<file path="config.mk">
export PLATFORM = ihp-sg13g2
export DESIGN_NAME = decoder_sweep_ctrl
export DESIGN_NICKNAME = d
export VERILOG_FILES = /design/src/rtl/decoder_pkg.sv /design/src/rtl/decoder_dwell_cnt.sv /design/src/rtl/decoder_sweep_ctrl.sv
export SDC_FILE = /design/constraint.sdc
export NUM_CORES = 1
export LEC_CHECK = 0
export BUFFER_PORTS_ARGS = -buffer_cell sg13g2_buf_1
export CORE_AREA = 25 25 121 124
export CTS_BUF_LIST = sg13g2_buf_2 sg13g2_buf_4 sg13g2_buf_8
export DETAILED_ROUTE_END_ITERATION = 8
export DIE_AREA = 0 0 146 149
export PLACE_DENSITY_LB_ADDON = 0.25
export SYNTH_ARGS = -nofsm -noshare
export SYNTH_HDL_FRONTEND = slang
export SYNTH_SLANG_ARGS = --single-unit
</file>
<file path="constraint.sdc">
create_clock -name clk_i -period 1.77 [get_ports clk_i]
set_clock_uncertainty 0.05 [all_clocks]
set_input_delay 0.177 -clock clk_i [delete_from_list [all_inputs] [get_ports clk_i]]
set_output_delay 0.177 -clock clk_i [all_outputs]
set_load 0.05 [all_outputs]
</file>
<file path="src/rtl/decoder_pkg.sv">
// Shared definitions for the decoder sweep controller: command modes, completion
// status codes, controller states and the default decoder address width.
package decoder_pkg;

  localparam int unsigned ADDR_W_DEFAULT = 6;

  localparam logic [1:0] MODE_SINGLE = 2'b00;
  localparam logic [1:0] MODE_UP     = 2'b01;
  localparam logic [1:0] MODE_DOWN   = 2'b10;
  localparam logic [1:0] MODE_RSVD   = 2'b11;

  localparam logic [1:0] ST_OK      = 2'b00;
  localparam logic [1:0] ST_ABORT   = 2'b01;
  localparam logic [1:0] ST_BADMODE = 2'b10;

  typedef enum logic [1:0] {
    StIdle   = 2'b00,
    StActive = 2'b01,
    StFin    = 2'b10
  } state_e;

endpackage

</file>
<file path="src/rtl/decoder_dwell_cnt.sv">
// Loadable down-counter with a zero flag, used to time how long each address is held.
// Ports:
//   clk_i, rst_ni  clock, asynchronous active-low reset
//   load_i         load load_val_i (takes priority over dec_i)
//   load_val_i     value to load
//   dec_i          decrement by one; ignored when already zero
//   zero_o         count register is zero
module decoder_dwell_cnt #(
  parameter int unsigned Width = 8
) (
  input  logic             clk_i,
  input  logic             rst_ni,
  input  logic             load_i,
  input  logic [Width-1:0] load_val_i,
  input  logic             dec_i,
  output logic             zero_o
);

  logic [Width-1:0] cnt_q, cnt_d;

  always_comb begin
    cnt_d = cnt_q;
    if (load_i) begin
      cnt_d = load_val_i;
    end else if (dec_i && (cnt_q != '0)) begin
      cnt_d = cnt_q - Width'(1);
    end
  end

  always_ff @(posedge clk_i or negedge rst_ni) begin
    if (!rst_ni) begin
      cnt_q <= '0;
    end else begin
      cnt_q <= cnt_d;
    end
  end

  assign zero_o = (cnt_q == '0);

endmodule

</file>
<file path="src/rtl/decoder_sweep_ctrl.sv">
// Sequencer driving the enable/address inputs of a one-hot decoder. Accepts a command
// in IDLE, then walks the address from start to end (up, down or a single address),
// holding each address for dwell+1 cycles, and finishes with a one-cycle done pulse.
// Ports:
//   clk_i, rst_ni        clock, asynchronous active-low reset
//   cmd_valid_i/ready_o  command handshake (ready only in IDLE)
//   cmd_mode_i           00 single, 01 up, 10 down, 11 reserved
//   cmd_start_i/end_i    first / last address (end ignored in single mode)
//   cmd_dwell_i          hold cycles per address minus one
//   abort_i              terminate the active command
//   dec_en_o, dec_addr_o decoder enable and address
//   step_o               pulse on the first cycle of each new address
//   busy_o               high while sweeping
//   done_o, status_o     completion pulse and status (00 ok, 01 aborted, 10 bad mode)
module decoder_sweep_ctrl
  import decoder_pkg::*;
#(
  parameter int unsigned ADDR_W  = ADDR_W_DEFAULT,
  parameter int unsigned DWELL_W = 8
) (
  input  logic               clk_i,
  input  logic               rst_ni,
  input  logic               cmd_valid_i,
  output logic               cmd_ready_o,
  input  logic [1:0]         cmd_mode_i,
  input  logic [ADDR_W-1:0]  cmd_start_i,
  input  logic [ADDR_W-1:0]  cmd_end_i,
  input  logic [DWELL_W-1:0] cmd_dwell_i,
  input  logic               abort_i,
  output logic               dec_en_o,
  output logic [ADDR_W-1:0]  dec_addr_o,
  output logic               step_o,
  output logic               busy_o,
  output logic               done_o,
  output logic [1:0]         status_o
);

  state_e             state_q, state_d;
  logic [1:0]         mode_q, mode_d;
  logic [ADDR_W-1:0]  end_q, end_d;
  logic [DWELL_W-1:0] dwell_q, dwell_d;
  logic [ADDR_W-1:0]  addr_q, addr_d;
  logic               ready_q, ready_d;
  logic               en_q, en_d;
  logic               step_q, step_d;
  logic               busy_q, busy_d;
  logic               done_q, done_d;
  logic [1:0]         status_q, status_d;

  logic               cnt_load, cnt_dec, cnt_zero;
  logic [DWELL_W-1:0] cnt_load_val;

  decoder_dwell_cnt #(
    .Width (DWELL_W)
  ) u_dwell_cnt (
    .clk_i      (clk_i),
    .rst_ni     (rst_ni),
    .load_i     (cnt_load),
    .load_val_i (cnt_load_val),
    .dec_i      (cnt_dec),
    .zero_o     (cnt_zero)
  );

  always_comb begin
    state_d      = state_q;
    mode_d       = mode_q;
    end_d        = end_q;
    dwell_d      = dwell_q;
    addr_d       = addr_q;
    ready_d      = ready_q;
    en_d         = en_q;
    step_d       = 1'b0;
    busy_d       = busy_q;
    done_d       = 1'b0;
    status_d     = status_q;
    cnt_load     = 1'b0;
    cnt_dec      = 1'b0;
    cnt_load_val = dwell_q;

    unique case (state_q)
      StIdle: begin
        // ready_q is always high here, so cmd_valid_i alone completes the handshake;
        // abort_i is deliberately not looked at.
        if (cmd_valid_i) begin
          mode_d  = cmd_mode_i;
          end_d   = cmd_end_i;
          dwell_d = cmd_dwell_i;
          ready_d = 1'b0;
          if (cmd_mode_i == MODE_RSVD) begin
            state_d  = StFin;
            done_d   = 1'b1;
            status_d = ST_BADMODE;
          end else begin
            state_d      = StActive;
            en_d         = 1'b1;
            busy_d       = 1'b1;
            step_d       = 1'b1;
            addr_d       = cmd_start_i;
            cnt_load     = 1'b1;
            cnt_load_val = cmd_dwell_i;
          end
        end
      end
      StActive: begin
        if (abort_i || (cnt_zero && ((mode_q == MODE_SINGLE) || (addr_q == end_q)))) begin
          state_d  = StFin;
          en_d     = 1'b0;
          busy_d   = 1'b0;
          done_d   = 1'b1;
          status_d = abort_i ? ST_ABORT : ST_OK;
        end else if (!cnt_zero) begin
          cnt_dec = 1'b1;
        end else begin
          // Address arithmetic wraps modulo 2**ADDR_W.
          addr_d   = (mode_q == MODE_UP) ? addr_q + ADDR_W'(1) : addr_q - ADDR_W'(1);
          step_d   = 1'b1;
          cnt_load = 1'b1;
        end
      end
      StFin: begin
        state_d = StIdle;
        ready_d = 1'b1;
      end
      default: begin
        state_d = StIdle;
        ready_d = 1'b1;
        en_d    = 1'b0;
        busy_d  = 1'b0;
      end
    endcase
  end

  always_ff @(posedge clk_i or negedge rst_ni) begin
    if (!rst_ni) begin
      state_q  <= StIdle;
      mode_q   <= MODE_SINGLE;
      end_q    <= '0;
      dwell_q  <= '0;
      addr_q   <= '0;
      ready_q  <= 1'b1;
      en_q     <= 1'b0;
      step_q   <= 1'b0;
      busy_q   <= 1'b0;
      done_q   <= 1'b0;
      status_q <= ST_OK;
    end else begin
      state_q  <= state_d;
      mode_q   <= mode_d;
      end_q    <= end_d;
      dwell_q  <= dwell_d;
      addr_q   <= addr_d;
      ready_q  <= ready_d;
      en_q     <= en_d;
      step_q   <= step_d;
      busy_q   <= busy_d;
      done_q   <= done_d;
      status_q <= status_d;
    end
  end

  assign cmd_ready_o = ready_q;
  assign dec_en_o    = en_q;
  assign dec_addr_o  = addr_q;
  assign step_o      = step_q;
  assign busy_o      = busy_q;
  assign done_o      = done_q;
  assign status_o    = status_q;

endmodule

</file>
<file path="ihp-sg13g2_excerpts/config.mk">
# Some lines of ihp-sg13g2/config.mk
# A value set with ?= is a default, which the design's own settings replace.
export DONT_USE_CELLS += \
sg13g2_lgcp_1 \
sg13g2_sighold \
sg13g2_slgcp_1 \
sg13g2_dfrbp_2
export IO_PLACER_V ?= Metal2
export IO_PLACER_H ?= Metal3
export MIN_ROUTING_LAYER    ?= Metal2
export MAX_ROUTING_LAYER    ?= Metal5
</file>
<file path="ihp-sg13g2_excerpts/tech.lef">
# Some lines of ihp-sg13g2/lef/sg13g2_tech.lef
LAYER Metal1
  TYPE ROUTING ;
  DIRECTION HORIZONTAL ;
  PITCH 0.42 ;
  WIDTH 0.16 ;
END Metal1
LAYER Metal2
  TYPE ROUTING ;
  DIRECTION VERTICAL ;
  PITCH 0.48 ;
  WIDTH 0.20 ;
END Metal2
LAYER Metal3
  TYPE ROUTING ;
  DIRECTION HORIZONTAL ;
  PITCH 0.42 ;
  WIDTH 0.20 ;
END Metal3
LAYER Metal4
  TYPE ROUTING ;
  DIRECTION VERTICAL ;
  PITCH 0.48 ;
  WIDTH 0.20 ;
END Metal4
LAYER Metal5
  TYPE ROUTING ;
  DIRECTION HORIZONTAL ;
  PITCH 0.42 ;
  WIDTH 0.20 ;
END Metal5
# Some lines of ihp-sg13g2/lef/sg13g2_stdcell.lef
SITE CoreSite
  CLASS CORE ;
  SIZE 0.48 BY 3.78 ;
END CoreSite
</file>
<file path="ihp-sg13g2_excerpts/setRC.tcl">
# Some lines of ihp-sg13g2/setRC.tcl
# kohm/um and pF/um, for estimates until the routed wires are extracted.
set_layer_rc -layer Metal2 -resistance 2.53519E-03 -capacitance 1.69121E-04
set_layer_rc -layer Metal3 -resistance 1.54329E-03 -capacitance 1.82832E-04
set_layer_rc -layer Metal4 -resistance 6.31424E-04 -capacitance 1.66454E-04
set_layer_rc -layer Metal5 -resistance 6.84051E-04 -capacitance 8.57431E-05
set_wire_rc -signal -resistance 2.07259E-03 -capacitance 1.73072E-04
set_wire_rc -clock -resistance 2.48603E-03 -capacitance 1.44812E-04
</file>
<file path="ihp-sg13g2_excerpts/cells.lib">
/* Parts of the Liberty data used for synthesis and timing (excerpt, values as in the source).
   Cells: for some kinds of gate, the type with the most total area after synthesis (run 1). Some
   cells of the worst setup path after layout (run 1) are included. Some of that path's arcs have
   their delay table, in full. Where several tables fit an arc's edges, the slowest sets its delay;
   tables that set no delay on this path are left out. Other cells, attributes and tables are
   omitted. */
/* ihp-sg13g2/lib/sg13g2_stdcell_typ_1p20V_25C.lib */
library (sg13g2_stdcell_typ_1p20V_25C) {
  delay_model : table_lookup;
  capacitive_load_unit (1,pf);
  leakage_power_unit : "1pW";
  time_unit : "1ns";
  voltage_unit : "1V";
  nom_temperature : 25;
  nom_voltage : 1.2;
  operating_conditions (sg13g2_stdcell_typ_1p20V_25C) {
    process : 1;
    temperature : 25;
    voltage : 1.2;
  }
  lu_table_template (TIMING_DELAY_7x7ds1) {
    variable_1 : input_net_transition;
    variable_2 : total_output_net_capacitance;
  }
  cell (sg13g2_a22oi_1) {
    area : 10.8486;
    cell_leakage_power : 138.865;
    pin (Y) {
      direction : "output";
      function : "!((A1*A2)+(B1*B2))";
      timing () {
        related_pin : "A2";
        timing_sense : negative_unate;
        timing_type : combinational;
        when : "(A1 * B1)";
        cell_rise (TIMING_DELAY_7x7ds1) {
          index_1 ("0.0186, 0.0966, 0.174, 0.3294, 0.6408, 1.263, 2.5074");
          index_2 ("0.001, 0.0234, 0.039, 0.0648, 0.108, 0.18, 0.3");
          values ( \
            "0.0613914, 0.19217, 0.281642, 0.430346, 0.678371, 1.09188, 1.78201", \
            "0.0914372, 0.225951, 0.315976, 0.46448, 0.713476, 1.12657, 1.81727", \
            "0.110246, 0.254308, 0.345001, 0.493732, 0.742196, 1.15669, 1.84546", \
            "0.135567, 0.304329, 0.400462, 0.552075, 0.801306, 1.21529, 1.90483", \
            "0.166234, 0.383976, 0.495571, 0.660718, 0.918833, 1.33579, 2.02576", \
            "0.19977, 0.497113, 0.636707, 0.833165, 1.12242, 1.56313, 2.26241", \
            "0.24372, 0.647254, 0.836079, 1.09066, 1.4424, 1.95054, 2.70573" \
          );
        }
      }
    }
    pin (A1) {
      direction : "input";
      capacitance : 0.00310361;
    }
    pin (A2) {
      direction : "input";
      capacitance : 0.00309569;
    }
    pin (B1) {
      direction : "input";
      capacitance : 0.00303787;
    }
    pin (B2) {
      direction : "input";
      capacitance : 0.00301539;
    }
  }
  cell (sg13g2_dfrbpq_1) {
    area : 48.9888;
    cell_leakage_power : 510.516;
    pin (Q) {
      direction : "output";
      function : "IQ";
    }
    pin (CLK) {
      direction : "input";
      capacitance : 0.00276968;
    }
    pin (D) {
      direction : "input";
      capacitance : 0.00141962;
    }
    pin (RESET_B) {
      direction : "input";
      capacitance : 0.00508666;
    }
    ff (IQ,IQN) {
      clear : "RESET_B'";
      clocked_on : "CLK";
      next_state : "D";
    }
  }
  cell (sg13g2_mux2_1) {
    area : 18.144;
    cell_leakage_power : 246.339;
    pin (X) {
      direction : "output";
      function : "(!S*A0)+(S*A1)";
    }
    pin (A0) {
      direction : "input";
      capacitance : 0.00278055;
    }
    pin (A1) {
      direction : "input";
      capacitance : 0.00288461;
    }
    pin (S) {
      direction : "input";
      capacitance : 0.00505031;
    }
  }
  cell (sg13g2_nor3_1) {
    area : 9.072;
    cell_leakage_power : 95.0841;
    pin (Y) {
      direction : "output";
      function : "!(A+B+C)";
    }
    pin (A) {
      direction : "input";
      capacitance : 0.00301098;
    }
    pin (B) {
      direction : "input";
      capacitance : 0.00302226;
    }
    pin (C) {
      direction : "input";
      capacitance : 0.00289876;
    }
  }
  cell (sg13g2_o21ai_1) {
    area : 9.072;
    cell_leakage_power : 126.64;
    pin (Y) {
      direction : "output";
      function : "!((A1+A2)*B1)";
      timing () {
        related_pin : "A1";
        timing_sense : negative_unate;
        timing_type : combinational;
        cell_rise (TIMING_DELAY_7x7ds1) {
          index_1 ("0.0186, 0.0966, 0.174, 0.3294, 0.6408, 1.263, 2.5074");
          index_2 ("0.001, 0.0234, 0.039, 0.0648, 0.108, 0.18, 0.3");
          values ( \
            "0.0668415, 0.223627, 0.330984, 0.508018, 0.804765, 1.29807, 2.12143", \
            "0.0953483, 0.256032, 0.363672, 0.540956, 0.837477, 1.33134, 2.15476", \
            "0.113884, 0.283765, 0.391799, 0.569293, 0.86581, 1.36012, 2.18272", \
            "0.14018, 0.334521, 0.447091, 0.626565, 0.923634, 1.41808, 2.24234", \
            "0.177062, 0.419033, 0.545726, 0.737104, 1.04045, 1.5361, 2.35958", \
            "0.230108, 0.545586, 0.69841, 0.92049, 1.25197, 1.76604, 2.59242", \
            "0.311662, 0.729801, 0.929623, 1.20332, 1.59581, 2.17108, 3.04503" \
          );
        }
      }
    }
    pin (A1) {
      direction : "input";
      capacitance : 0.00337155;
    }
    pin (A2) {
      direction : "input";
      capacitance : 0.0033406;
    }
    pin (B1) {
      direction : "input";
      capacitance : 0.00320963;
    }
  }
}
</file>
Yosys cells after proc, flatten, opt, wreduce, memory -nomap -nowiden

Index checks and enable logic that the tools add are counted.

Word-level logic and storage cells: 81
Register bits after elaboration: 38
Input port bits: 26
Output and inout bits: 13

Multiplexer cells: 38
Reduce and logical (&&, ||, !) cells: 16
Add/sub/neg operators: 3
Eq/ne operators: 11
Bitwise gates (word level): 2

Operators with widths:

| cell                | count |
|---|---|
| $mux 8              | 5 |
| $mux 6              | 5 |
| $mux 1              | 15 |
| $mux 2              | 6 |
| $ne 2x2->1 const B  | 6 |
| $pmux 6 s2          | 1 |
| $logic_not 8->1     | 1 |
| $pmux 2 s2          | 2 |
| $reduce_and 4->1    | 2 |
| $reduce_bool 8->1   | 1 |
| $sub 8x1->8 const B | 1 |
| $add 6x1->6 const B | 1 |
| $eq 6x6->1          | 1 |
| $pmux 1 s2          | 3 |
| $reduce_and 2->1    | 3 |
| $sub 6x1->6 const B | 1 |
| $reduce_and 5->1    | 1 |
| $eq 2x1->1 const B  | 2 |
| $eq 2x2->1 const B  | 2 |
| $logic_not 2->1     | 2 |
| $reduce_bool 2->1   | 2 |
| $pmux 1 s3          | 1 |
| $logic_and 1x1->1   | 2 |
| $logic_or 1x1->1    | 2 |
| $not 1->1           | 2 |

Depth between registers and ports, before layout

Gate-level depths: netlist (run 1).

Depth in word-level cells: 9
Mapped depth: 8
Mapped depth without buffers: 6

Cells and area by module

From an unflattened synthesis (run 1), not the netlist that was laid out.

Cells, all modules: 197
Area total of the unflattened synthesis: 3677.4 um^2

Modules (own cells, without submodules):

| module             | area an instance (um^2) | seq. area each (um^2) | instances | cells an instance |
|---|---|---|---|---|
| decoder_sweep_ctrl | 2832.0                  | 1469.7                | 1         | 145 |
| decoder_dwell_cnt  | 845.4                   | 391.9                 | 1         | 52 |

Least setup slack after synthesis (run 1)

OpenSTA, ideal clock, no wires.

Path kind: register to register
Start point: register u_dwell_cnt.cnt_q[4]
End point: register addr_q[2], in the netlist dec_addr_o[2]
Buffers on the path: 1
Arrival: 1.215 ns
Stages on the path, launching flop included: 8
Data required time: 1.593 ns
Library setup time: 0.127 ns
Clock period less this slack: 1.393 ns
Slack: 0.377 ns
Cells stage by stage: dfrbpq_1 or4_1 or3_1 or3_1 o21ai_1 buf_8 o21ai_1 a22oi_1

Cells in the longest elaborated chain, start to end: 5
Elaborated cells on any way between the ends: 6
Classes of those cells: eq/ne: 2; reduce/logical: 4

Ends and longest elaborated chain:

| item                                | RTL line                  | source |
|---|---|---|
| start: declaration                  | decoder_dwell_cnt.sv:19   | `logic [Width-1:0] cnt_q, cnt_d;` |
| start signal: assignment            | decoder_dwell_cnt.sv:34   | `cnt_q <= cnt_d;` |
| $logic_not 8->1 *                   | decoder_dwell_cnt.sv:38   | `assign zero_o = (cnt_q == '0);` |
| $logic_and 1x1->1                   | decoder_sweep_ctrl.sv:105 | `if (abort_i \|\| (cnt_zero && ((mode_q == MODE_SINGLE) \|\| (addr_q == end_q)))) begin` |
| $logic_or 1x1->1                    | decoder_sweep_ctrl.sv:105 |  |
| $ne 2x2->1 (no source line)         | --                        |  |
| $reduce_and 5->1 (no source line) * | --                        |  |
| end signal: assignment              | decoder_sweep_ctrl.sv:151 | `addr_q <= addr_d;` |
| end: declaration                    | decoder_sweep_ctrl.sv:42  | `logic [ADDR_W-1:0] addr_q, addr_d;` |

Every way passes the cells marked *; elsewhere a longest branch is shown, timed or not.
A chain may end at the register's enable or synchronous reset.

Final worst setup path (run 1)

Start point: register u_dwell_cnt.cnt_q[5]
End point: register addr_q[0], in the netlist dec_addr_o[0]

The elaborated chain is that of the path after synthesis.

Cells and area after synthesis (run 1), for the excerpt's cell types

Instances and area:

| cell type                     | count | area (um^2) |
|---|---|---|
| dfrbpq_1                      | 38    | 1861.6 |
| mux2_1                        | 16    | 290.3 |
| o21ai_1                       | 24    | 217.7 |
| nor3_1                        | 12    | 108.9 |
| a22oi_1                       | 10    | 108.5 |
| types not in the excerpt (20) | 103   | 979.8 |
| total                         | 203   | 3566.7 |

Slew, load and delay along the final worst setup path (run 1)

Extracted parasitics: loads include the wires, and delays are computed at the effective capacitance, not at the whole load.

Path kind: register to register
Clock arrival at the launching flip-flop: 0.2264 ns

Arc by arc:

| cell type | pins   | edge in and out | input wire delay (ns) | input slew (ns) | fanout | output load (pF) | arc delay (ns) | output arrival (ns) |
|---|---|---|---|---|---|---|---|---|
| dfrbpq_1  | CLK->Q | rise->fall      | 0.0000                | 0.0418          | 5      | 0.0182           | 0.2073         | 0.4337 |
| or4_1     | C->X   | fall->fall      | 0.0002                | 0.0635          | 3      | 0.0121           | 0.2240         | 0.6580 |
| or3_1     | C->X   | fall->fall      | 0.0002                | 0.0702          | 2      | 0.0078           | 0.1544         | 0.8125 |
| or3_1     | A->X   | fall->fall      | 0.0000                | 0.0472          | 5      | 0.0197           | 0.2054         | 1.0179 |
| o21ai_1   | A1->Y  | fall->rise      | 0.0000                | 0.0869          | 6      | 0.0313           | 0.3063         | 1.3243 |
| buf_8     | A->X   | rise->rise      | 0.0005                | 0.3310          | 8      | 0.0358           | 0.1690         | 1.4939 |
| o21ai_1   | B1->Y  | rise->fall      | 0.0004                | 0.0439          | 1      | 0.0068           | 0.0636         | 1.5578 |
| a22oi_1   | A2->Y  | fall->rise      | 0.0001                | 0.0640          | 1      | 0.0022           | 0.0858         | 1.6437 |

Arrival: 1.6438 ns
Data required time: 1.8259 ns
Slack: 0.1822 ns

==> results of run 1 <==
## critical path: cells and delay by family (launching register included)
family                 cells  cell delay (ps)
and+or+nand+nor            3              580
AOI/OAI and AO/OA          3              460
DFF                        1              210
buffers and inverters      1              170
## sequential cells by signal, summed over array words and instances, names as in the netlist
signal             cells
dwell_q                8
u_dwell_cnt.cnt_q      8
dec_addr_o             6
end_q                  6
mode_q                 2
state_q                2
status_o               2
busy_o                 1
cmd_ready_o            1
done_o                 1
step_o                 1
## power groups by stage
stage | combinational (W) | clock (W) | sequential (W)
after global placement | 0.00115 | 0 | 0.00196
after floorplan | 0.000737 | 0 | 0.00208
after detailed placement | 0.00116 | 0 | 0.00196
after global routing | 0.00126 | 0.000428 | 0.00199
after CTS | 0.00116 | 0.000394 | 0.00195
final | 0.00115 | 0.000384 | 0.00195
## final timing paths
kind                                       from            end  slack, ps  cells past startpoint
setup / recovery           u_dwell_cnt.cnt_q[5]  dec_addr_o[0]        180                      7
hold / removal                   cmd_dwell_i[6]     dwell_q[6]         70                      3
setup reg to reg           u_dwell_cnt.cnt_q[5]  dec_addr_o[0]        180                      7
hold reg to reg                     status_o[1]    status_o[1]        240                      2
max in group asynchronous                rst_ni     state_q[0]       1050                      3
min in group asynchronous                rst_ni       end_q[5]        220                      1
## cell usage in the layout, fill, tap and decap left out, types with 3 or more instances in the layout
master     n
xor2_1     6
buf_4      9
dfrbpq_1  38
nor4_1     3
and2_1     4
nor3_1    12
nor2b_1    8
a21oi_1   11
or3_1      4
nand3_1   11
inv_1     14
o21ai_1   24
a22oi_1   10
nor2_1     9
nand2b_1   5
or2_1      8
buf_1     57
mux2_1    16
nand2_1    6
## metal layers
| metal | GRT usage, % | vias to the layer above |
|---|---|---|
| Metal3 | 7.70 | 23 |
| Metal4 | 0 | 0 |
| Metal2 | 11.0 | 742 |
| Metal1 | - | 873 |
| Metal5 | 0 | - |
## kinds of logic (layout without fill, tap and decap cells)
kind of cell	count (synthesis)	after routing	share of synthesized area, %
flip-flops	38	38	52.2
AND/OR/NAND/NOR	74	74	19.2
multiplexers	16	16	8.14
XOR/XNOR	7	7	2.85
AO/OA/AOI/OAI	49	49	13.5
buffers and inverters	19	81	4.17
## cell type report
class | count | area [sq um] | share of cell area [%]
clock buffer | 9 | 131 | 3.22
clock inverter | 2 | 10.9 | 0.268
inverter | 12 | 65.3 | 1.61
multi-input combinational | 146 | 1560 | 38.3
sequential | 38 | 1860 | 45.8
timing repair buffer | 58 | 437 | 10.8
## through the flow
step                      instances  hold WS (ps)  setup slack (ps)  power (W)
after floorplan                 203           217               377    0.00281
after global placement          254           229               226    0.00311
after global routing            265          69.0              46.6    0.00368
after detailed placement        254           227               172    0.00312
final                           265          67.6               182    0.00348
after CTS                       265          64.6               174    0.00351
==> key figures, run 1 <==
Synth
  – Yosys reg bits: 38
  – Top area cells in the synthesized netlist: dfrbpq_1 (52%), mux2_1 (8.1%), o21ai_1 (6.1%), nor3_1 (3.1%), a22oi_1 (3.0%)
  – Yosys warnings: 1
  – Syn_area_per_cell: around 18 sq um
  – Synth cell types: 25
  – Cell taking the most area after synthesis: dfrbpq_1
  – Post-synth top area share: 52.2%
  – List of most frequent post-synthesis cells: dfrbpq_1 (38), o21ai_1 (24), mux2_1 (16)
  – Sequential fraction of the synthesis area: between 50% and 60%
  – Synthesized Nets: between 200 and 250
  – Most used DFF post-synth: dfrbpq_1
  – Most common cell in the netlist: dfrbpq_1
  – Cell count after synthesis: 203
  – Syn Std Cell Area: between 3000 and 4000 sq um

Pwr
  – Leakage: 328 nW
  – Internal power: about 0.0024 W
  – Logic pwr share: 33.1%
  – Max VDD drop: around 4.4 mV
  – Switching share of power: 31.3%
  – Clock group share of total power: 11.0%
  – Sequential power share: a little under three fifths
  – PD cells: between 800 and 900 nW/um^2
  – Psw: roughly 0.0011 W

Critical path
  – Worst EP arrival: about 1600 ps
  – Max FO, Critical Path: 8
  – Worst path cell trace: or4_1, or3_1, or3_1, o21ai_1, buf_8, o21ai_1, a22oi_1
  – Critical path endpoint category: register
  – Crit start category: register
  – CP peak stage delay: 310 ps
  – Setup CP Type: register to register
  – CP max-delay cell: o21ai_1
  – Data required time of the worst path: between 1500 and 2000 ps

Die
  – Die Height: around 150 microns
  – Number of tapcells: 0
  – Overall die width: between 100 and 150 microns
  – Io pins: 39
  – Num rows: 25
  – Initial core utilization: 39.5%
  – Die area: 21800 sq um
  – Core area: ~9000 sq um

Clock network
  – # resized after CTS: 0
  – CTS tree: built
  – Hold_buf cts: 0
  – Clock Latency Late Sink: roughly 230 ps
  – Num CTS Buffers: 9
  – Clock Tree Root: buf_4
  – CTS sink count: 38
  – Clk pin slew, worst setup/hold paths: around 50 ps
  – Post-CTS Repair Setup Buffers: 0
  – Deepest clock path buffer count: 2
  – CTS H-tree lvls: 3

STA
  – Hold Fails Final Rpt: 0
  – Highest Clock Rate: approximately 630 MHz
  – Post-route minimum period: between 1500 and 2000 ps
  – Relative slew margins: just under 90%
  – Final worst-path cycle share: about 90%
  – Pins over their fanout limit: 0
  – Count of pins over their slew limit: 0
  – Actual slew at the worst max-slew pin: 331 ps
  – Setup_tns: 0 ps
  – RSZ-0062 raised after global routing: false
  – Final setup viols: 0

Global route
  – GRT overflow: 0
  – Total Routing Usage GR: approximately 4.6%
  – Largest net degree at the start of global routing: 9
  – Vias in the first global route: ~1800
  – Initial antenna violation count: 0
  – First-pass GRT wire length: between 10 and 15 mm

Cells and area
  – N_diodes: 0
  – Share of cells above drive strength 1: under 10%
  – Area Growth Syn to Fin: 13.9%
  – Final core utilization: a little under half
  – Fin area: just over 4000 sq um
  – Fill cells: about 540
  – Fin nets: roughly 290

Drt
  – Routed wire length: roughly 7.0 mm
  – Initial DRC count: approximately 80
  – DRT Pass-1 Iters: 4
  – Antenna violation net count after detailed routing: 0
  – Metal4 wire len: around 96 microns
  – Wl on Metal2: ~3.5 mm
  – Wire length on Metal3: ~3.4 mm
  – Max Used Layer: Metal4
  – Via density: about 6.2
  – Wire length per cell: ~26 microns
  – Drc violations: 0
  – Routed via count: approximately 1600

Placement
  – Placed cell area: slightly below 4000 sq um
  – Port-buffer cells: 38
  – Routability cong.: around 0.50
  – DP HPWL: roughly 5.6 mm

Outcome
  – Status: complete, no violations

Run
  – Max cap viols: 0

Hold path
  – Worst Hold Class: primary input to register
Note: power is estimated with default switching activity, not from simulation.
==> inputs of run 2 (changes only) <==
Settings changed: ABC_AREA set to 1, CORE_AREA 25 25 121 124 to 25 25 126 129, DIE_AREA 0 0 146 149 to 0 0 151 154.
==> run 2 against run 1 <==
Clock power barely moved. Flip-flop and latch count is the same. Sequential share of layout area decreased by 3.5 points. Global-route usage grew 0.13 points.
==> key figures, run 2 <==
Synth
  – Most used DFF post-synth: dfrbpq_1
  – Yosys reg bits: 38 (unchanged)
  – List of most frequent post-synthesis cells: nand2_1 (80), inv_1 (43), dfrbpq_1 (38)
  – Multiplexer share of the synthesized area: 0% (-8.1 points)
  – Cell count after synthesis: 295 (+45%)
  – Post-synth top area share: 47.3% (-4.9 points)
  – Cell taking the most area after synthesis: dfrbpq_1
  – Yosys warnings: 1 (unchanged)
  – XOR/XNOR share of the synthesized area: 2.58% (-0.27 points)
  – Syn Std Cell Area: 3940 sq um (+10%)
  – Most common cell in the netlist: nand2_1
  – Compound-Gate Fraction of Synth Area: 11.4% (-2.1 points)
  – Sequential fraction of the synthesis area: 47.3% (-4.9 points)
  – Synthesized Nets: 321 (+40%)
  – Top area cells in the synthesized netlist: dfrbpq_1 (47%), nand2_1 (15%), inv_1 (5.9%), nor2_1 (5.7%), a21oi_1 (4.8%)
  – Largest family of logic cells by synthesized area: simple AND/OR/NAND/NOR gates
  – Synth cell types: 23 (-8.0%)
  – Post-synthesis simple-gate area fraction: 30.6% (+11 points)
  – Syn_area_per_cell: 13.4 sq um (-24%)

Placement
  – Placed insts: 342 (+35%)
  – DP HPWL: 6.04 mm (+7.9%)
  – Port-buffer cells: 38 (unchanged)
  – Routability cong.: 0.463 (-6.9%)

Hold path
  – Hold Path End: end_q[2]
  – Worst Hold Class: primary input to register
  – Beginning of the worst hold path: cmd_end_i[2]
  – Worst Hold Depth: 3 (unchanged)

Pwr
  – Leakage: 378 nW (+15%)
  – Total Power: 0.00367 W (+5.4%)
  – Max VDD drop: 9.57 mV (+120%)
  – PD cells: 834 nW/um^2 (-2.8%)

STA
  – Pins over their fanout limit: 0 (unchanged)
  – WHS: 64.5 ps (-3.05 ps)
  – Final worst-path cycle share: 82.7% (-7.0 points)
  – Actual slew at the worst max-slew pin: 234 ps (-97.5 ps)
  – Hold Fails Final Rpt: 0 (unchanged)
  – Count of pins over their slew limit: 0 (unchanged)
  – Relative slew margins: 90.7% (+3.9 points)
  – Post-route minimum period: 1460 ps (-123 ps)
  – Highest Clock Rate: 683 MHz (+8.4%)
  – Setup_tns: 0 ps (unchanged)
  – RSZ-0062 raised after global routing: false
  – Final setup viols: 0 (unchanged)

Drt
  – Routed via count: 1905 (+16%)
  – Wl on Metal2: 3.83 mm (+9.5%)
  – Initial DRC count: 106 (+31%)
  – Antenna violation net count after detailed routing: 0 (unchanged)
  – DRT Pass-1 Iters: 4 (unchanged)
  – Via density: 5.40 (-13%)
  – Routed wire length: 7.47 mm (+6.6%)
  – Drc violations: 0 (unchanged)
  – Wire length on Metal3: 3.48 mm (+2.2%)
  – Metal4 wire len: 153 microns (+59%)
  – Wire length per cell: 21.2 microns (-20%)

Clock network
  – CTS sink count: 38 (unchanged)
  – # resized after CTS: 0 (unchanged)
  – Clk pin slew, worst setup/hold paths: 40 ps (about the same)
  – CTS H-tree lvls: 3 (unchanged)
  – Deepest clock path buffer count: 2 (unchanged)
  – Num CTS Buffers: 9 (unchanged)
  – Clock Tree Root: buf_4
  – Post-CTS Repair Setup Buffers: 0 (unchanged)
  – CTS tree: built
  – Hold_buf cts: 0 (unchanged)
  – Clock Latency Late Sink: 230 ps (about the same)

Critical path
  – Data required time of the worst path: 1850 ps (+20 ps)
  – Reg-to-Reg End: dec_addr_o[3]
  – Worst EP arrival: 1540 ps (-100 ps)
  – R2R Setup Slk: 310 ps (+120 ps)
  – FF-to-FF Start: state_q[0]
  – Worst path cell trace: inv_1, nor2_1, inv_1, nor2_1, nand3b_1, nand2_2, buf_2, inv_1, nand2_1, nand2_2
  – Setup CP Type: register to register
  – Max FO, Critical Path: 8 (unchanged)
  – Most used cell, CP: inv_1
  – CP peak stage delay: 210 ps (-100 ps)
  – Crit start category: register
  – Critical path endpoint category: register
  – Buf/Inv on CP: 4 (+3)
  – CP max-delay cell: nor2_1
  – Crit-path leading delay family: simple AND/OR/NAND/NOR gates
  – Reg2reg path depth: 10 (+3)

Die
  – Die Height: 154 microns (+3.4%)
  – Core area: 10200 sq um (+13%)
  – Die area: 23300 sq um (+6.9%)
  – Number of tapcells: 0 (unchanged)
  – Initial core utilization: 38.5% (-1.0 points)
  – Overall die width: 151 microns (+3.4%)
  – Num rows: 27 (+8.0%)
  – Io pins: 39 (unchanged)

Cells and area
  – Fill cells: 657 (+21%)
  – Leading cell types in the layout, fill and taps excluded: nand2_1 (80), buf_1 (53), inv_1 (45)
  – Area Growth Syn to Fin: 11.7%
  – Layout Cells excl Fill: 353 (+33%)
  – Biggest registers after layout: dwell_q (8), u_dwell_cnt.cnt_q (8)
  – Most common cell after layout, fill and taps aside: nand2_1
  – Fin nets: 379 (+30%)
  – Sequential Area: 1860 sq um (unchanged)
  – Area of the multi-input gates: 1750 sq um (+13%)
  – N_diodes: 0 (unchanged)
  – Share of cells above drive strength 1: 7.37% (+2.8 points)

Global route
  – Initial antenna violation count: 0 (unchanged)
  – First-pass GRT wire length: 11.9 mm (+9.5%)
  – GRT overflow: 0 (unchanged)
  – Total Routing Usage GR: 4.69% (+0.13 points)
  – Largest net degree at the start of global routing: 9 (unchanged)
  – Vias in the first global route: 1956 (+12%)

Run
  – Max cap viols: 0 (unchanged)

Outcome
  – Status: complete, no violations
[run 2: cell types whose count changed after synthesis, moves of 8 or more]
cell / before / now
nor2_1: 9 / 31
nand2_2: 0 / 12
inv_1: 12 / 43
mux2_1: 16 / 0
a21oi_1: 11 / 21
nand2_1: 6 / 80
nor3_1: 12 / 2
or2_1: 8 / 0
[run 2: power breakdown]
part	total [W]	internal, W	switching (W)
Sequential	0.00187	0.00171	0.000169
Combinational	0.00141	0.000476	0.000933
Clock	0.000387	0.000189	0.000198
Total	0.00367	0.00237	0.00130
[run 2: kinds of logic (layout without fill, tap and decap cells)]
group,Yosys count,in the layout
buffers and inverters,52,110
flip-flops,38,38
AO/OA/AOI/OAI,48,48
XOR/XNOR,7,7
AND/OR/NAND/NOR,150,150
[run 2: area by class of cell]
type                    count  share of cell area, %
flip-flops and latches     38                   42.3
multi-input cells         205                   39.9
repair buffers             55                   9.15
inverters                  44                   5.48
clock buffers               9                   2.97
clock inverters             2                  0.247
[run 2: worst max-delay path by stage]
| stage | from | depth (start not counted) | to |
|---|---|---|---|
| floorplan | dec_addr_o[0] | 13 | u_dwell_cnt.cnt_q[0] |
| global placement | cmd_mode_i[0] | 12 | u_dwell_cnt.cnt_q[4] |
| detailed placement | state_q[0] | 10 | dec_addr_o[3] |
| CTS | state_q[0] | 10 | dec_addr_o[5] |
| global route | state_q[0] | 10 | dec_addr_o[4] |
| finish | state_q[0] | 10 | dec_addr_o[3] |
[run 2: layer usage]
layer	global-route usage, %	share of wire, %
Metal5	0	0
Metal4	0	2.0
Metal3	7.55	47
Metal2	11.6	51
[run 2: worst reg2reg max path, stage delays in order, from the launching register on]
cell and delay, ps:
dfrbpq_1 200, inv_1 60, nor2_1 120, inv_1 110, nor2_1 210, nand3b_1 170, nand2_2 110, buf_2 160
inv_1 70, nand2_1 50, nand2_2 50
[run 2: stage by stage]
stage          cell area, sq um  util (%)  setup slack, ps
2_1_floorplan              3940         -              475
3_3_place_gp               4260      41.6              315
3_5_place_dp               4260      41.6              305
4_1_cts                    4400      43.0              290
5_1_grt                    4400      43.0             76.0
6_report                   4400      43.0              306
==> inputs of run 3 (changes only) <==
Clock period 1.77 ns to 1.5 ns, I/O delays scaled along.
==> run 3 against run 2 <==
Highest routed layer unchanged. Worst hold slack worse by 22 ps. Clock-buffer cell count stayed put. Cell count is 2.0% higher. First-iteration DRC count is 4.7% higher. Die area stayed put. Maximum frequency is 3.3% higher. Sequential share of layout area is 0.80 points lower. Register-to-register slack worse by 220 ps. Final area is 2.0% higher.
==> key figures, run 3 (synthesized netlist as in run 2, its figures left out) <==
Outcome
  – Status: complete, no violations

Drt
  – Wire length on Metal3: 3.68 mm (+5.5%)
  – Wire length per cell: 22.0 microns (+3.9%)
  – Routed wire length: 7.91 mm (+6.0%)
  – Via density: 5.34 (-1.1%)
  – Metal4 wire len: 88 microns (-42%)
  – Routed via count: 1921 (+0.84%)
  – Drc violations: 0 (unchanged)
  – Antenna violation net count after detailed routing: 0 (unchanged)
  – Wl on Metal2: 4.15 mm (+8.3%)
  – Initial DRC count: 111 (+4.7%)
  – DRT Pass-1 Iters: 4 (unchanged)

STA
  – Post-route minimum period: 1420 ps (-47.4 ps)
  – Hold Fails Final Rpt: 0 (unchanged)
  – Final worst-path cycle share: 94.5% (+12 points)
  – Count of pins over their slew limit: 0 (unchanged)
  – Highest Clock Rate: 706 MHz (+3.3%)
  – Actual slew at the worst max-slew pin: 238 ps (+4.12 ps)
  – Final setup viols: 0 (unchanged)
  – Pins over their fanout limit: 0 (unchanged)
  – Relative slew margins: 90.5% (-0.16 points)

Die
  – Io pins: 39 (unchanged)
  – Num rows: 27 (unchanged)
  – Initial core utilization: 38.5% (unchanged)
  – Die area: 23300 sq um (unchanged)
  – Number of tapcells: 0 (unchanged)
  – Overall die width: 151 microns (unchanged)
  – Core area: 10200 sq um (unchanged)
  – Die Height: 154 microns (unchanged)

Global route
  – Initial antenna violation count: 0 (unchanged)
  – Largest net degree at the start of global routing: 9 (unchanged)
  – Vias in the first global route: 2071 (+5.9%)
  – First-pass GRT wire length: 12.6 mm (+6.5%)
  – GRT overflow: 0 (unchanged)
  – Total Routing Usage GR: 5.02% (+0.33 points)

Cells and area
  – Fin area: 4490 sq um (+2.0%)
  – N_diodes: 0 (unchanged)
  – Most common cell after layout, fill and taps aside: nand2_1
  – Fill cells: 663 (+0.91%)
  – Area Growth Syn to Fin: 14.0%
  – Fin nets: 386 (+1.8%)
  – Share of cells above drive strength 1: 9.17% (+1.8 points)
  – Leading cell types in the layout, fill and taps excluded: nand2_1 (80), buf_1 (54), inv_1 (45)
  – Biggest registers after layout: dwell_q (8), u_dwell_cnt.cnt_q (8)

Placement
  – Routability cong.: 0.465 (+0.56%)
  – Placed cell area: 4320 sq um (+1.4%)
  – DP HPWL: 6.41 mm (+6.1%)
  – Port-buffer cells: 38 (unchanged)

Run
  – Max cap viols: 0 (unchanged)

Pwr
  – Total Power: 0.00442 W (+20%)
  – Leakage: 372 nW (-1.6%)
  – Max VDD drop: 9.15 mV (-4.3%)
  – PD cells: 984 nW/um^2 (+18%)

Critical path
  – Reg2reg path depth: 11 (+1)
  – Setup CP Type: register to register
  – Max FO, Critical Path: 8 (unchanged)
  – Worst EP arrival: 1480 ps (-60 ps)
  – Data required time of the worst path: 1560 ps (-290 ps)
  – Critical path endpoint category: register
  – Crit start category: register

Clock network
  – Clock Latency Late Sink: 230 ps (about the same)
  – Hold_buf cts: 0 (unchanged)
  – Clk pin slew, worst setup/hold paths: 40 ps (about the same)
  – Num CTS Buffers: 9 (unchanged)
  – CTS tree: built
  – Deepest clock path buffer count: 2 (unchanged)
  – CTS H-tree lvls: 3 (unchanged)
  – CTS sink count: 38 (unchanged)
  – Clock Tree Root: buf_4

Hold path
  – Worst Hold Depth: 3 (unchanged)
  – Worst Hold Class: primary input to register
[run 3: cell count changes in the layout (fill, tap and decap cells not counted), sizes merged]
cell  previous run  this run
buf             64        71
[run 3: what timing repair did]
action,CTS,global route
endpoints found under the setup margin,0,6
gates resized for setup,0,3
setup buffers,0,3
[run 3: worst max-delay path, stage by stage, from the launching register on]
cell and delay (ps):
dfrbpq_1 210, nor2_2 100, nand4_1 180, nor4_2 200, buf_1 130, nand2_2 70
nand2_2 50, nand2_2 70, inv_2 90, nand2b_1 70, nand2_1 40, nand2_1 40
[run 3: per-stage QoR]
stage / hold slack, ps / worst slack, ps / setup TNS [ps] / std cells / util (%)
final: 42.1 / 83.0 / 0 / 360 / 43.9
after global routing: 18.9 / -37.7 / -131 / 360 / 43.9
after CTS: 29.1 / 96.4 / 0 / 357 / 43.6
after detailed placement: 233 / 107 / 0 / 346 / 42.2
after global placement: 229 / 165 / 0 / 346 / 42.2
after floorplan: 197 / 205 / 0 / 295 / -
[run 3: path summary, 6_finish.rpt]
kind / to / start / slack, ps
min: end_q[0] / cmd_end_i[0] / 40
max in group asynchronous: dwell_q[0] / rst_ni / 810
max: u_dwell_cnt.cnt_q[0] / u_dwell_cnt.cnt_q[0] / 80
min in group asynchronous: state_q[0] / rst_ni / 210
min reg2reg: dwell_q[0] / dwell_q[0] / 240
max reg2reg: u_dwell_cnt.cnt_q[0] / u_dwell_cnt.cnt_q[0] / 80
[run 3: where the power goes]
part	switching, W	total, W	internal, W
Combinational	0.00115	0.00175	0.000597
Clock	0.000244	0.000468	0.000224
Sequential	0.000188	0.00220	0.00201
Total	0.00158	0.00442	0.00284
[run 3: final cells by class]
cell class / instances / area, sq um / share of cell area (%)
Clock buffer: 9 / 131 / 2.91
Clock inverter: 2 / 10.9 / 0.242
Inverter: 44 / 241 / 5.37
Multi-Input combinational cell: 205 / 1750 / 39.1
Sequential cell: 38 / 1860 / 41.5
Timing Repair Buffer: 62 / 490 / 10.9
[run 3: metal layers]
metal | share of wire, % | up-vias | track usage [%]
Metal1 | - | 1079 | -
Metal2 | 52 | 816 | 12.3
Metal3 | 46 | 26 | 8.21
Metal4 | 1.1 | 0 | 0
Metal5 | 0 | - | 0
